File: config.mk
export PLATFORM = ihp-sg13g2
export DESIGN_NAME = imem_arbiter
export DESIGN_NICKNAME = d
export VERILOG_FILES = /design/src/rtl/imem_arbiter.sv
export SDC_FILE = /design/constraint.sdc
export NUM_CORES = 1
export LEC_CHECK = 0
export BUFFER_PORTS_ARGS = -buffer_cell sg13g2_buf_2
export CELL_PAD_IN_SITES_DETAIL_PLACEMENT = 1
export CELL_PAD_IN_SITES_GLOBAL_PLACEMENT = 1
export CORE_MARGIN = 24
export CORE_UTILIZATION = 29
export CTS_BUF_LIST = sg13g2_buf_4 sg13g2_buf_8 sg13g2_buf_16
export CTS_CLUSTER_DIAMETER = 150
export DETAILED_ROUTE_END_ITERATION = 6
export GPL_TIMING_DRIVEN = 0
export PLACE_DENSITY_LB_ADDON = 0.1
export SETUP_SLACK_MARGIN = 0.05
export SLEW_MARGIN = 10
export SYNTH_ARGS = -nofsm -noshare
export SYNTH_HDL_FRONTEND = slang
export SYNTH_SLANG_ARGS = --single-unit
File: constraint.sdc
create_clock -name clk -period 1.44 [get_ports clk]
set_input_delay 0.288 -clock clk [delete_from_list [all_inputs] [get_ports clk]]
set_output_delay 0.288 -clock clk [all_outputs]
set_load 0.01 [all_outputs]
File: src/rtl/imem_arbiter.sv
// imem_arbiter: single-port instruction memory arbiter between the fetch unit
// (word reads) and the program loader (word writes). The loader has priority,
// but fetch is forced through after STARVE_LIMIT consecutive denials. The
// loader can hold the port exclusively with l_lock.
// Optional build macro: IMEM_ARB_BOUNDS_CHECK_EN enables address checking.
// A misaligned or out-of-range access is still granted, but it is not issued
// to memory and is answered with an error.
module imem_arbiter #(
  parameter int ADDRWIDTH    = 32,
  parameter int DATAWIDTH    = 32,
  parameter int MEM_BYTES    = 32,
  parameter int STARVE_LIMIT = 4
) (
  input  logic                 clk,
  input  logic                 rst_n,
  input  logic                 f_req,
  input  logic [ADDRWIDTH-1:0] f_addr,
  output logic                 f_gnt,
  output logic                 f_rvalid,
  output logic [DATAWIDTH-1:0] f_rdata,
  output logic                 f_err,
  input  logic                 l_req,
  input  logic                 l_lock,
  input  logic [ADDRWIDTH-1:0] l_addr,
  input  logic [DATAWIDTH-1:0] l_wdata,
  output logic                 l_gnt,
  output logic                 l_done,
  output logic                 l_err,
  output logic [ADDRWIDTH-1:0] mem_address,
  output logic                 mem_read_write,
  output logic [DATAWIDTH-1:0] mem_data_in,
  input  logic [DATAWIDTH-1:0] mem_data_out,
  output logic                 busy
);

  localparam int SW = $clog2(STARVE_LIMIT + 1);

  typedef enum logic [1:0] {IDLE, OWN_F, OWN_L, LOCKED} state_t;

  state_t          state;
  logic [SW-1:0]   starve_cnt;
  logic            lock_hold;
  logic            starved;
  logic            f_bad;
  logic            l_bad;

`ifdef IMEM_ARB_BOUNDS_CHECK_EN
  localparam logic [ADDRWIDTH-1:0] LAST_WORD = ADDRWIDTH'(MEM_BYTES - 4);
  assign f_bad = (f_addr[1:0] != 2'b00) || (f_addr > LAST_WORD);
  assign l_bad = (l_addr[1:0] != 2'b00) || (l_addr > LAST_WORD);
`else
  assign f_bad = 1'b0;
  assign l_bad = 1'b0;
`endif

  // The loader keeps the port only while it was the locked owner and still holds l_lock.
  assign lock_hold = (state == LOCKED) && l_lock;
  assign starved   = (starve_cnt == SW'(STARVE_LIMIT));
  assign busy      = (state != IDLE);

  // Winner selection: fetch wins only when it is alone or starved; otherwise the loader wins.
  always_comb begin
    f_gnt = 1'b0;
    l_gnt = 1'b0;
    if (rst_n) begin
      f_gnt = !lock_hold && f_req && (!l_req || starved);
      l_gnt = l_req && !f_gnt;
    end
  end

  // Memory pins follow the winner. Rejected and idle cycles leave the pins at zero.
  always_comb begin
    mem_address    = '0;
    mem_read_write = 1'b0;
    mem_data_in    = '0;
    if (f_gnt && !f_bad) begin
      mem_address = f_addr;
    end else if (l_gnt && !l_bad) begin
      mem_address    = l_addr;
      mem_read_write = 1'b1;
      mem_data_in    = l_wdata;
    end
  end

  // Ownership state, starvation counter and registered responses.
  always_ff @(posedge clk) begin
    if (!rst_n) begin
      state      <= IDLE;
      starve_cnt <= '0;
      f_rvalid   <= 1'b0;
      f_rdata    <= '0;
      f_err      <= 1'b0;
      l_done     <= 1'b0;
      l_err      <= 1'b0;
    end else begin
      if (lock_hold)  state <= LOCKED;
      else if (f_gnt) state <= OWN_F;
      else if (l_gnt) state <= l_lock ? LOCKED : OWN_L;
      else            state <= IDLE;

      if (f_gnt)
        starve_cnt <= '0;
      else if ((state != LOCKED) && f_req && !starved)
        starve_cnt <= starve_cnt + SW'(1);

      f_rvalid <= f_gnt;
      f_err    <= f_gnt && f_bad;
      if (f_gnt)
        f_rdata <= f_bad ? '0 : mem_data_out;
      l_done   <= l_gnt;
      l_err    <= l_gnt && l_bad;
    end
  end

endmodule
==> After elaboration in Yosys (flattened, before gate mapping) <==
Cells that the tools add are included.
{ "word_totals": {"register_bits": 39, "inputBits": 133, "output_inout_bits": 104, "elab_cells": 35} }
{ "op_classes": {"add_sub_neg": 1, "eq_ne": 3, "mux": 12, "bitwise": 1, "reduce_logical": 13} }
{ "op_table": {"columns": ["op", "n"], "rows": [
  ["$mux 32", 4],
  ["$logic_and 1x1->1", 6],
  ["$mux 2", 3],
  ["$mux 1", 5],
  ["$logic_not 1->1", 4],
  ["$add 3x1->3 const B", 1],
  ["$eq 3x3->1 const B", 1],
  ["$eq 2x2->1 const B", 1],
  ["$ne 2x2->1 const B", 1],
  ["$reduce_bool 2->1", 1],
  ["$reduce_or 2->1", 1],
  ["$logic_or 1x1->1", 1],
  ["$not 1->1", 1]
]} }

==> Depth between registers and ports, before layout <==
Gate-level depths: netlist (run 1).
{ "depth": {"word_depth": 11, "depth_mapped": 8, "ltp_nobuf": 4} }

==> Worst setup path after synthesis (run 1) <==
OpenSTA, ideal clock, no wires.
{ "synth_path": {"kind": "input to output", "startpoint": "in f_req", "endpoint": "out f_gnt", "t_arrival_ps": 970, "required_ps": 1152, "setup_slack_ps": 182, "stages": 8, "n_path_buf": 4, "cell_sequence": "nand2b_1 -> o21ai_1 -> buf_2 -> and2_1 -> buf_2 -> buf_8 -> buf_8 -> and2_1"} }
{ "synth_via": {"elab_chain_cells": 3} }
{ "synth_lines": {"columns": ["item", "line", "text"], "rows": [
  ["start, declared", "16", "input logic f_req,"],
  ["$logic_and 1x1->1 (2 in a row)", "66", "f_gnt = !lock_hold && f_req && (!l_req || starved);"],
  ["$mux 1", "65", "if (rst_n) begin"],
  ["end, declared", "18", "output logic f_gnt,"]
]} }
Every way passes these cells.

==> Final worst setup path (run 1) <==
{ "layout_path": {"startpoint": "reg starve_cnt[1]", "endpoint": "out mem_data_in[2]"} }
{ "layout_via": {"elab_chain_cells": 8, "word_cells_on_any_way": 9, "classes_between": "eq/ne: 1; mux: 4; reduce/logical: 4"} }
{ "layout_lines": {"columns": ["item", "line", "text"], "rows": [
  ["start, declared", "41", "logic [SW-1:0] starve_cnt;"],
  ["start signal, assigned", "104", "starve_cnt <= starve_cnt + SW'(1);"],
  ["$eq 3x3->1 (*)", "58", "assign starved = (starve_cnt == SW'(STARVE_LIMIT));"],
  ["$logic_or 1x1->1 (*)", "66", null],
  ["$logic_and 1x1->1 (*)", "66", null],
  ["$logic_not 1->1", "67", "l_gnt = l_req && !f_gnt;"],
  ["$logic_and 1x1->1", "67", null],
  ["$mux 1", "65", null],
  ["$mux 32", "78", "end else if (l_gnt && !l_bad) begin"],
  ["$mux 32 (*)", "76", "if (f_gnt && !f_bad) begin"],
  ["end, declared", "31", "output logic [DATAWIDTH-1:0] mem_data_in,"]
]} }
Every way passes the cells marked *; elsewhere a longest branch is shown, timed or not.

==> results of run 1 <==
==> power by group <==
group	switching, mW	internal [mW]	total, mW
combinational	0.284	0.339	0.623
sequential	0.0156	1.53	1.54
clock	0.292	0.232	0.525
total	0.592	2.10	2.69
==> cells in the final DEF, fill, tap and decap left out, drive strengths merged <==
master | synthesis | routed
buf | 46 | 360
or2 | 1 | 1
dfrbpq | 39 | 39
tiehi | 1 | 39
nor2b | 1 | 1
and3 | 3 | 3
a21oi | 3 | 3
tielo | 1 | 2
inv | 3 | 4
o21ai | 67 | 67
nand3 | 2 | 2
xnor2 | 2 | 2
mux2 | 1 | 1
nand2b | 3 | 3
and2 | 37 | 37
nand2 | 68 | 68
nand4 | 65 | 65
==> per-layer routing <==
layer	vias up	GRT usage [%]	part of all wire, %
Metal1	1908	-	-
Metal2	1697	24.8	58
Metal3	68	12.7	39
Metal4	2	0.131	2.5
Metal5	-	0	0.032
==> state kept, by name (all words and copies together) (netlist names) <==
| name | flops |
|---|---|
| f_rvalid | 1 |
| f_rdata | 32 |
| state | 2 |
| l_done | 1 |
| starve_cnt | 3 |
==> cell type report <==
| class | count | area (um2) | share of cell area (%) |
|---|---|---|---|
| clock inverter | 1 | 5.44 | 0.0644 |
| sequential | 39 | 1920 | 22.7 |
| multi-input combinational | 253 | 2330 | 27.6 |
| inverter | 3 | 16.3 | 0.193 |
| clock buffer | 9 | 131 | 1.55 |
| timing repair buffer | 306 | 3100 | 36.6 |
| buffer | 45 | 659 | 7.79 |
| tie | 41 | 298 | 3.52 |
==> kinds of logic after synthesis <==
group                  Yosys count  synth area share (%)
AND/OR/NAND/NOR                180                  34.8
AO/OA/AOI/OAI                   70                  13.6
buffers and inverters           49                  9.78
flip-flops                      39                  40.5
XOR/XNOR                         2                 0.616
other                            2                 0.308
multiplexers                     1                 0.385
==> worst max-delay path, stage by stage, from the launching register on <==
cell	delay, ps
dfrbpq_2	190
nand2b_2	110
o21ai_1	110
buf_4	130
buf_8	80
a21oi_2	70
buf_2	110
buf_8	80
buf_1	70
and2_1	80
buf_2	90
==> repair_timing <==
item / CTS / global route
setup buffers: 38 / 5
cloned: 0 / 0
resized for setup: 69 / 31
setup endpoints to repair: 73 / 72
hold buffers: 0 / 0
pin swaps: 25 / 35
==> through the flow <==
step / power [mW] / util, %
6_report: 2.69 / 53.3
5_1_grt: 2.81 / 53.3
4_1_cts: 2.67 / 52.1
3_5_place_dp: 2.07 / 46.5
3_3_place_gp: 2.04 / 44.8
2_1_floorplan: 1.77 / -
==> final timing paths <==
path                                        from        endpoint  slack (ps)  cells after the start
worst min register to register       f_rdata[17]     f_rdata[17]         300                      2
worst min-delay path            mem_data_out[12]     f_rdata[12]         220                      3
worst max register to register     starve_cnt[1]   starve_cnt[0]         -90                     16
worst max-delay path               starve_cnt[1]  mem_data_in[2]        -190                     10
==> summary.md, run 1 <==
| Metric | Value |
|---|---|
| Netlist cell types | 20 |
| PwrDens | 318 nW/um2 |
| Setup ws final | -189 ps |
| Io pins | 237 |
| Highest clock rate | 0.614 GHz |
| Lkg Pwr | 449 nW |
| Top FF cell, synth | dfrbpq_1 |
| Top-count cell post-synth | nand2_1 |
| Hold_ws | 216 ps |
| Detail Placement HPWL | 17800 um |
| Starting DRC count in detailed routing | 178 |
| Chip width | 175 um |
| Yosys top cell area share | 40.5% |
| Avg WL per Cell | 31.1 um |
| Total wire length | 21700 um |
| Initial Util | 29.7% |
| DRC | 0 |
| Critical path capture point type | output pin |
| Critical Path AT | 1340 ps |
| Total congestion overflow | 0 |
| Placed Area | 7380 um2 |
| Metal3 WL | 8460 um |
| DR WL Metal4 | 546 um |
| Area growth syn-to-layout | 79.4% |
| Antenna violations before repair | 0 |
| Clock buffer depth | 2 |
| Violations in the final reports | setup timing |
| Worst setup SP type | flip-flop |
| Crit share post-route | 113% |
| H-tree Lvls | 3 |
| Post-Syn Instances | 343 |
| Clk pin slew, worst setup/hold paths | 50 ps |
| Clock root buffer | buf_4 |
| Commonest cells in the netlist | nand2_1, o21ai_1, nand4_1, dfrbpq_1, and2_1 |
| Wl on Metal2 | 12700 um |
| Largest net degree at the start of global routing | 9 |
| First-pass GRT wire length | 30100 um |
| Chip Height | 175 um |
| Placed insts | 653 |
| Dpl ws | -579 ps |
| Final Hold Fails | 0 |
| Core area | 15900 um2 |
| Die area | 30800 um2 |
| Final Wtd Congestion | 0.614 |
| Fillers | 1216 |
| Final std cells w/o fill | 697 |
| Synth area leader | dfrbpq_1 |
| Worst-path maximum fanout | 4 |
| Critical path class | reg -> out |
| DR pass1 iterations | 4 |
| CTS tree | built |
| Well Taps | 0 |
| CP required | 1150 ps |
| Final Max Tran Viols | 0 |
| CTS Buf Count | 9 |
| Unrepaired setup endpoints after global routing | true |
| Max IR drop VDD | 0.00791 V |
| Total Routing Usage GR | 9.04% |
| Clk_skew | 7.70 ps |
| Clk sinks | 39 |
| Sequential area share after synthesis | 40.5% |
| Routed Antenna Nets | 0 |
| Final instance area | 8450 um2 |
| NumNets Final | 831 |
| MaxCap Viol Count | 0 |
| Final setup viols | 67 |
| Site Rows | 33 |
| Avg Inst Size Synth | 13.7 um2 |
| Seq cells post-synth | 39 |
| N_diodes | 0 |
| Tmin final | 1630 ps |
| Hold Path Class | in -> reg |
| Vias per cell | 5.27 |
| Synth area leaders | dfrbpq_1, nand4_1, o21ai_1 |
| Share of cells above drive strength 1 | 43.0% |
| Number of global-route vias before repair | 3829 |
| Number of port buffers | 233 |
| Status | finished with violations |
| Relative slew slack | 92.5% |
| Slew @ Worst Pin | 188 ps |
| Worst-skew pair later-pin latency | 230 ps |
| Cell Area, Synth | 4710 um2 |
| Setup_tns | -10670 ps |
| Max-fanout violation count | 0 |
| Number of vias in the routed layout | 3675 |
| Syn. warnings | 1 |
(Power assumes the default switching activity.)
==> run 2: changes to the inputs <==
--- a/config.mk
+++ b/config.mk
@@ -5,11 +5,12 @@
 export SDC_FILE = /design/constraint.sdc
 export NUM_CORES = 1
 export LEC_CHECK = 0
+export ABC_AREA = 1
 export BUFFER_PORTS_ARGS = -buffer_cell sg13g2_buf_2
 export CELL_PAD_IN_SITES_DETAIL_PLACEMENT = 1
 export CELL_PAD_IN_SITES_GLOBAL_PLACEMENT = 1
 export CORE_MARGIN = 24
-export CORE_UTILIZATION = 29
+export CORE_UTILIZATION = 27
 export CTS_BUF_LIST = sg13g2_buf_4 sg13g2_buf_8 sg13g2_buf_16
 export CTS_CLUSTER_DIAMETER = 150
 export DETAILED_ROUTE_END_ITERATION = 6
==> summary.md, run 2 <==
| Metric | Value |
|---|---|
| Hold Crit Endpoint | f_rdata[3] |
| Reg-to-Reg End | state[1] |
| Top FF cell, synth | dfrbpq_1 |
| Dpl ws | -557 ps (+21.4 ps) |
| Post-synthesis simple-gate area fraction | 23.2% (-12 points) |
| Post-synthesis compound-gate area fraction | 14.7% (+1.1 points) |
| Xor/xnor cell area share of the yosys netlist | 0.348% (-0.27 points) |
| Hold Path Depth | 3 (unchanged) |
| Violations in the final reports | setup timing |
| Clk_skew | 7.30 ps (-0.393 ps) |
| H-tree Lvls | 3 (unchanged) |
| Worst-skew pair later-pin latency | 230 ps (about the same) |
| Well Taps | 0 (unchanged) |
| Io pins | 237 (unchanged) |
| Final std cells w/o fill | 677 (-2.9%) |
| Antenna violations before repair | 0 (unchanged) |
| N_diodes | 0 (unchanged) |
| Clk pin slew, worst setup/hold paths | 50 ps (about the same) |
| Placed Area | 6700 um2 (-9.3%) |
| Total Routing Usage GR | 9.00% (-0.040 points) |
| NumNets Final | 811 (-2.4%) |
| Highest clock rate | 0.605 GHz (-1.4%) |
| Critical Path AT | 1360 ps (+20 ps) |
| Regs by FF count | f_rdata: 32 flops, starve_cnt: 3 flops, state: 2 flops |
| Synth area leaders | dfrbpq_1, o21ai_1, nand2_1 |
| PwrDens | 320 nW/um2 (+0.66%) |
| Final Max Tran Viols | 0 (unchanged) |
| Avg Inst Size Synth | 13.2 um2 (-3.7%) |
| Number of vias in the routed layout | 3045 (-17%) |
| Site Rows | 32 (-3.0%) |
| Setup ws final | -212 ps (-23.1 ps) |
| Unrepaired setup endpoints after global routing | true |
| Slew @ Worst Pin | 156 ps (-32.4 ps) |
| Reg-to-reg slack, setup | 30 ps (+120 ps) |
| Max IR drop VDD | 0.00743 V (-6.1%) |
| Worst setup SP type | flip-flop |
| R2R Path Start | starve_cnt[1] |
| Sequential area share after synthesis | 45.9% (+5.3 points) |
| Relative slew slack | 93.8% (+1.3 points) |
| Reg2Reg Depth | 15 (-1) |
| Post-Syn Instances | 315 (-8.2%) |
| Final Wtd Congestion | 0.637 (+3.7%) |
| Placed insts | 605 (-7.4%) |
| Crit share post-route | 115% (+1.6 points) |
| Detail Placement HPWL | 15600 um (-13%) |
| Cell Area, Synth | 4170 um2 (-12%) |
| Top-count cell post-synth | nand2_1 |
| Total congestion overflow | 0 (unchanged) |
| DR pass1 iterations | 4 (unchanged) |
| Critical path class | reg -> out |
| Clock buffer depth | 2 (unchanged) |
| Area growth syn-to-layout | 101% |
| Chip Height | 172 um (-1.9%) |
| Seq cells post-synth | 39 (unchanged) |
| First-pass GRT wire length | 28200 um (-6.3%) |
| Hold Path Class | in -> reg |
| Commonest cells in the netlist | nand2_1, inv_1, o21ai_1, dfrbpq_1, nor2b_1 |
| Most common cell after layout, fill and taps aside | buf_2 |
| Lkg Pwr | 416 nW (-7.4%) |
| Largest family of logic cells by synthesized area | simple AND/OR/NAND/NOR gates |
| Cts hold-fix bufs | 0 (unchanged) |
| Initial Util | 27.8% (-1.9 points) |
| Commonest cells after routing, fill and taps aside | buf_2, inv_1, o21ai_1 |
| Total wire length | 19900 um (-8.3%) |
| Final instance area | 8370 um2 (-0.97%) |
| Critical path capture point type | output pin |
| Worst-path maximum fanout | 8 (+4) |
| Final Core Density | 55.9% (+2.6 points) |
| Final setup viols | 67 (unchanged) |
| Tmin final | 1650 ps (+23.1 ps) |
| Fillers | 1122 (-7.7%) |
| Number of global-route vias before repair | 3595 (-6.1%) |
| Die area | 29700 um2 (-3.7%) |
| MaxCap Viol Count | 0 (unchanged) |
| Multi-input gate area | 1770 um2 (-24%) |
| Chip width | 172 um (-1.9%) |
| Number of port buffers | 234 (+0.43%) |
| Max FFs per register | 32 (unchanged) |
| Core area | 15000 um2 (-5.6%) |
| Syn. warnings | 1 (unchanged) |
| Routed Antenna Nets | 0 (unchanged) |
| Starting DRC count in detailed routing | 113 (-37%) |
| Mux cell area share after synthesis | 0% (-0.39 points) |
| Synth area leader | dfrbpq_1 |
| Clk sinks | 39 (unchanged) |
| Avg WL per Cell | 29.4 um (-5.6%) |
| Status | finished with violations |
| Vias per cell | 4.50 (-15%) |
| Clock root buffer | buf_4 |
| Yosys top cell area share | 45.9% (+5.3 points) |
| CP required | 1150 ps (about the same) |
| CTS Buf Count | 9 (unchanged) |
| Largest Register | f_rdata |
| Final Hold Fails | 0 (unchanged) |
| Netlist cell types | 23 (+15%) |
| Max-fanout violation count | 0 (unchanged) |
| CTS tree | built |
| DRC | 0 (unchanged) |
| Largest net degree at the start of global routing | 11 (+2) |
| FF/Latch Area | 1920 um2 (unchanged) |
| Hold path start | mem_data_out[3] |
| Share of cells above drive strength 1 | 52.0% (+9.0 points) |
## run 2: kinds of logic (layout without fill, tap and decap cells)
family,after synthesis,in the layout
AND/OR/NAND/NOR,119,119
buffers and inverters,87,410
XOR/XNOR,1,1
other,2,41
flip-flops,39,39
AO/OA/AOI/OAI,67,67
## run 2: through the flow
step	hold WS (ps)	TNS, ps	total power, mW
finish	221	-9920	2.68
global route	205	-16960	2.80
global placement	286	-10.1	2.00
floorplan	278	0	1.74
CTS	210	-7110	2.65
detailed placement	291	-26610	2.02
## run 2: how the worst max path moves through the flow
stage,end,from,slack [ps],depth (start not counted)
final,mem_data_in[27],starve_cnt[1],-210,12
after global routing,mem_data_in[27],state[0],-330,12
after CTS,mem_address[29],state[0],-140,11
after detailed placement,mem_address[1],l_lock,-560,12
after global placement,mem_address[17],l_lock,-4,10
after floorplan,mem_address[0],l_lock,270,8
## run 2: worst max-delay path, stage by stage (launching register included)
cell and delay [ps]:
dfrbpq_2 200, nor2_2 80, nand2_2 90, nand2_2 50
nand2_2 100, nand3_1 60, buf_4 110, buf_16 80
buf_4 90, buf_16 70, buf_16 70, nor2b_1 40
buf_2 90
## run 2: cell type report
type	instances	area share [%]
inverters	66	4.31
clock inverters	1	0.0650
plain buffers	20	6.22
multi-input cells	187	21.2
repair buffers	314	40.2
flip-flops and latches	39	22.9
clock buffers	9	1.56
tie cells	41	3.55
## run 2: routing by layer
| metal | GRT usage (%) | vias up | routed length, um |
|---|---|---|---|
| Metal1 | - | 1662 | - |
| Metal2 | 21.1 | 1363 | 10300 |
| Metal3 | 15.1 | 20 | 9360 |
| Metal4 | 0.554 | 0 | 269 |
| Metal5 | 0 | - | 0 |
## run 2: power by group
part	internal [mW]	switching [mW]
registers	1.53	0.0152
logic	0.375	0.267
clock network	0.232	0.264
## run 2: what timing repair did
action                     in CTS  in global routing
gates cloned                    0                  0
pin swaps                      11                 13
setup endpoints to repair      89                 99
hold endpoints to repair        0                  0
setup buffers                  84                 16
gates resized for setup       103                 54
==> run 3: changes to the inputs <==
==> constraint.sdc (replaced) <==
create_clock -name clk -period 1.7 [get_ports clk]
set_input_delay 0.34 -clock clk [delete_from_list [all_inputs] [get_ports clk]]
set_output_delay 0.34 -clock clk [all_outputs]
set_load 0.01 [all_outputs]
==> summary.md, run 3 (synthesis gave the netlist of run 2 again) <==
| Metric | Value |
|---|---|
| CP startpoint | starve_cnt[0] |
| Final Hold Fails | 0 (unchanged) |
| Antenna violations before repair | 0 (unchanged) |
| Total Routing Usage GR | 8.18% (-0.82 points) |
| DRC | 0 (unchanged) |
| Wl on Metal2 | 10300 um (+0.40%) |
| CP required | 1360 ps (+210 ps) |
| Critical Path AT | 1350 ps (about the same) |
| Final instance area | 8290 um2 (-1.0%) |
| CTS Buf Count | 9 (unchanged) |
| Status | finished clean |
| Chip Height | 172 um (unchanged) |
| DR WL Metal4 | 174 um (-35%) |
| Die area | 29700 um2 (unchanged) |
| NumNets Final | 804 (-0.86%) |
| Largest Register | f_rdata |
| Clk sinks | 39 (unchanged) |
| Clk pin slew, worst setup/hold paths | 50 ps (about the same) |
| R2R Path Start | state[1] |
| Avg WL per Cell | 29.2 um (-0.39%) |
| Clock root buffer | buf_4 |
| Highest clock rate | 0.592 GHz |
| Dpl ws | -401 ps (+156 ps) |
| Io pins | 237 (unchanged) |
| Well Taps | 0 (unchanged) |
| Placed insts | 605 (unchanged) |
| Number of vias in the routed layout | 3031 (-0.46%) |
| Clk_skew | 5.51 ps (-1.79 ps) |
| Max-fanout violation count | 0 (unchanged) |
| Lkg Pwr | 420 nW (+1.0%) |
| Critical path capture point type | output pin |
| Max FFs per register | 32 (unchanged) |
| Core area | 15000 um2 (unchanged) |
| Max IR drop VDD | 0.00490 V (-34%) |
| Number of port buffers | 234 (unchanged) |
| Hold Path Class | in -> reg |
| Regs by FF count | f_rdata: 32 flops, starve_cnt: 3 flops, state: 2 flops |
| Hold path start | mem_data_out[3] |
| Total congestion overflow | 0 (unchanged) |
| Worst setup SP type | flip-flop |
| Most common cell after layout, fill and taps aside | buf_2 |
| Chip width | 172 um (unchanged) |
| CTS tree | built |
| Largest net degree at the start of global routing | 11 (unchanged) |
| Final std cells w/o fill | 670 (-1.0%) |
| Initial Util | 27.8% (unchanged) |
| Cts hold-fix bufs | 0 (unchanged) |
| PwrDens | 272 nW/um2 (-15%) |
| Site Rows | 32 (unchanged) |
| Fillers | 1123 (+0.089%) |
| Unrepaired setup endpoints after global routing | true |
| Final setup viols | 0 (-100%) |
| Starting DRC count in detailed routing | 119 (+5.3%) |
| Final Core Density | 55.3% (-0.57 points) |
| MaxCap Viol Count | 0 (unchanged) |
| Critical path class | reg -> out |
| Final Wtd Congestion | 0.637 (unchanged) |
| Area growth syn-to-layout | 98.9% |
| Commonest cells after routing, fill and taps aside | buf_2, inv_1, o21ai_1 |
| Setup ws final | 9.92 ps (+222 ps) |
| Share of cells above drive strength 1 | 50.9% (-1.1 points) |
| Tmin final | 1690 ps |
| Total wire length | 19600 um (-1.4%) |
| DR pass1 iterations | 4 (unchanged) |
| Crit share post-route | 99.4% |
| Routed Antenna Nets | 0 (unchanged) |
| N_diodes | 0 (unchanged) |
| Metal3 WL | 9130 um (-2.4%) |
| Placed Area | 6700 um2 (unchanged) |
| Worst-skew pair later-pin latency | 220 ps (about the same) |
| Detail Placement HPWL | 15600 um (unchanged) |
| Clock buffer depth | 2 (unchanged) |
| Relative slew slack | 92.7% (-1.1 points) |
| Slew @ Worst Pin | 183 ps (+26.9 ps) |
| First-pass GRT wire length | 25700 um (-8.8%) |
| Vias per cell | 4.52 (+0.58%) |
| Final Max Tran Viols | 0 (unchanged) |
| Number of global-route vias before repair | 3352 (-6.8%) |
| H-tree Lvls | 3 (unchanged) |
| Worst-path maximum fanout | 8 (unchanged) |
run 3: what timing repair did:
action	CTS	global route
setup endpoints to repair	66	61
resized for setup	39	90
setup buffers	38	22
pin swaps	3	8
run 3: layer usage:
| metal | track usage [%] | up-vias | part of all wire [%] |
|---|---|---|---|
| Metal1 | - | 1647 | - |
| Metal5 | 0 | - | 0 |
| Metal3 | 14.3 | 30 | 47 |
| Metal2 | 18.7 | 1354 | 53 |
| Metal4 | 0.0769 | 0 | 0.89 |
run 3: cell type report:
cell class	instances	area [um2]	area share [%]
buffer	20	526	6.35
sequential	39	1920	23.1
clock buffer	9	131	1.58
tie	41	298	3.59
clock inverter	1	5.44	0.0657
inverter	66	359	4.34
multi-input combinational	187	1760	21.2
timing repair buffer	307	3290	39.7
run 3: worst paths after layout:
check	end	slack, ps	cells after the start
setup / recovery	mem_address[15]	10	13
hold / removal	f_rdata[3]	270	3
setup reg to reg	starve_cnt[2]	160	16
hold reg to reg	f_rdata[11]	300	2
run 3: per-stage QoR:
step	hold slack, ps	total power [mW]	TNS [ps]
6_report	274	2.26	0
3_5_place_dp	291	1.71	-12870
4_1_cts	261	2.16	0
3_3_place_gp	286	1.69	0
2_1_floorplan	278	1.47	0
5_1_grt	260	2.35	-2280
run 3: critical path: stages (launching register included):
cell	delay [ps]
dfrbpq_2	200
nor2_2	60
nand2_2	60
nand2_2	40
nand2_2	70
buf_1	90
nor2_2	80
buf_8	90
buf_16	70
buf_16	70
buf_16	70
nand2_2	40
o21ai_1	60
buf_2	120
run 3: report_power, final:
group	total (mW)	internal (mW)	switching, mW
Combinational	0.536	0.312	0.224
Sequential	1.31	1.29	0.0126
Clock	0.414	0.196	0.218
Total	2.26	1.80	0.454
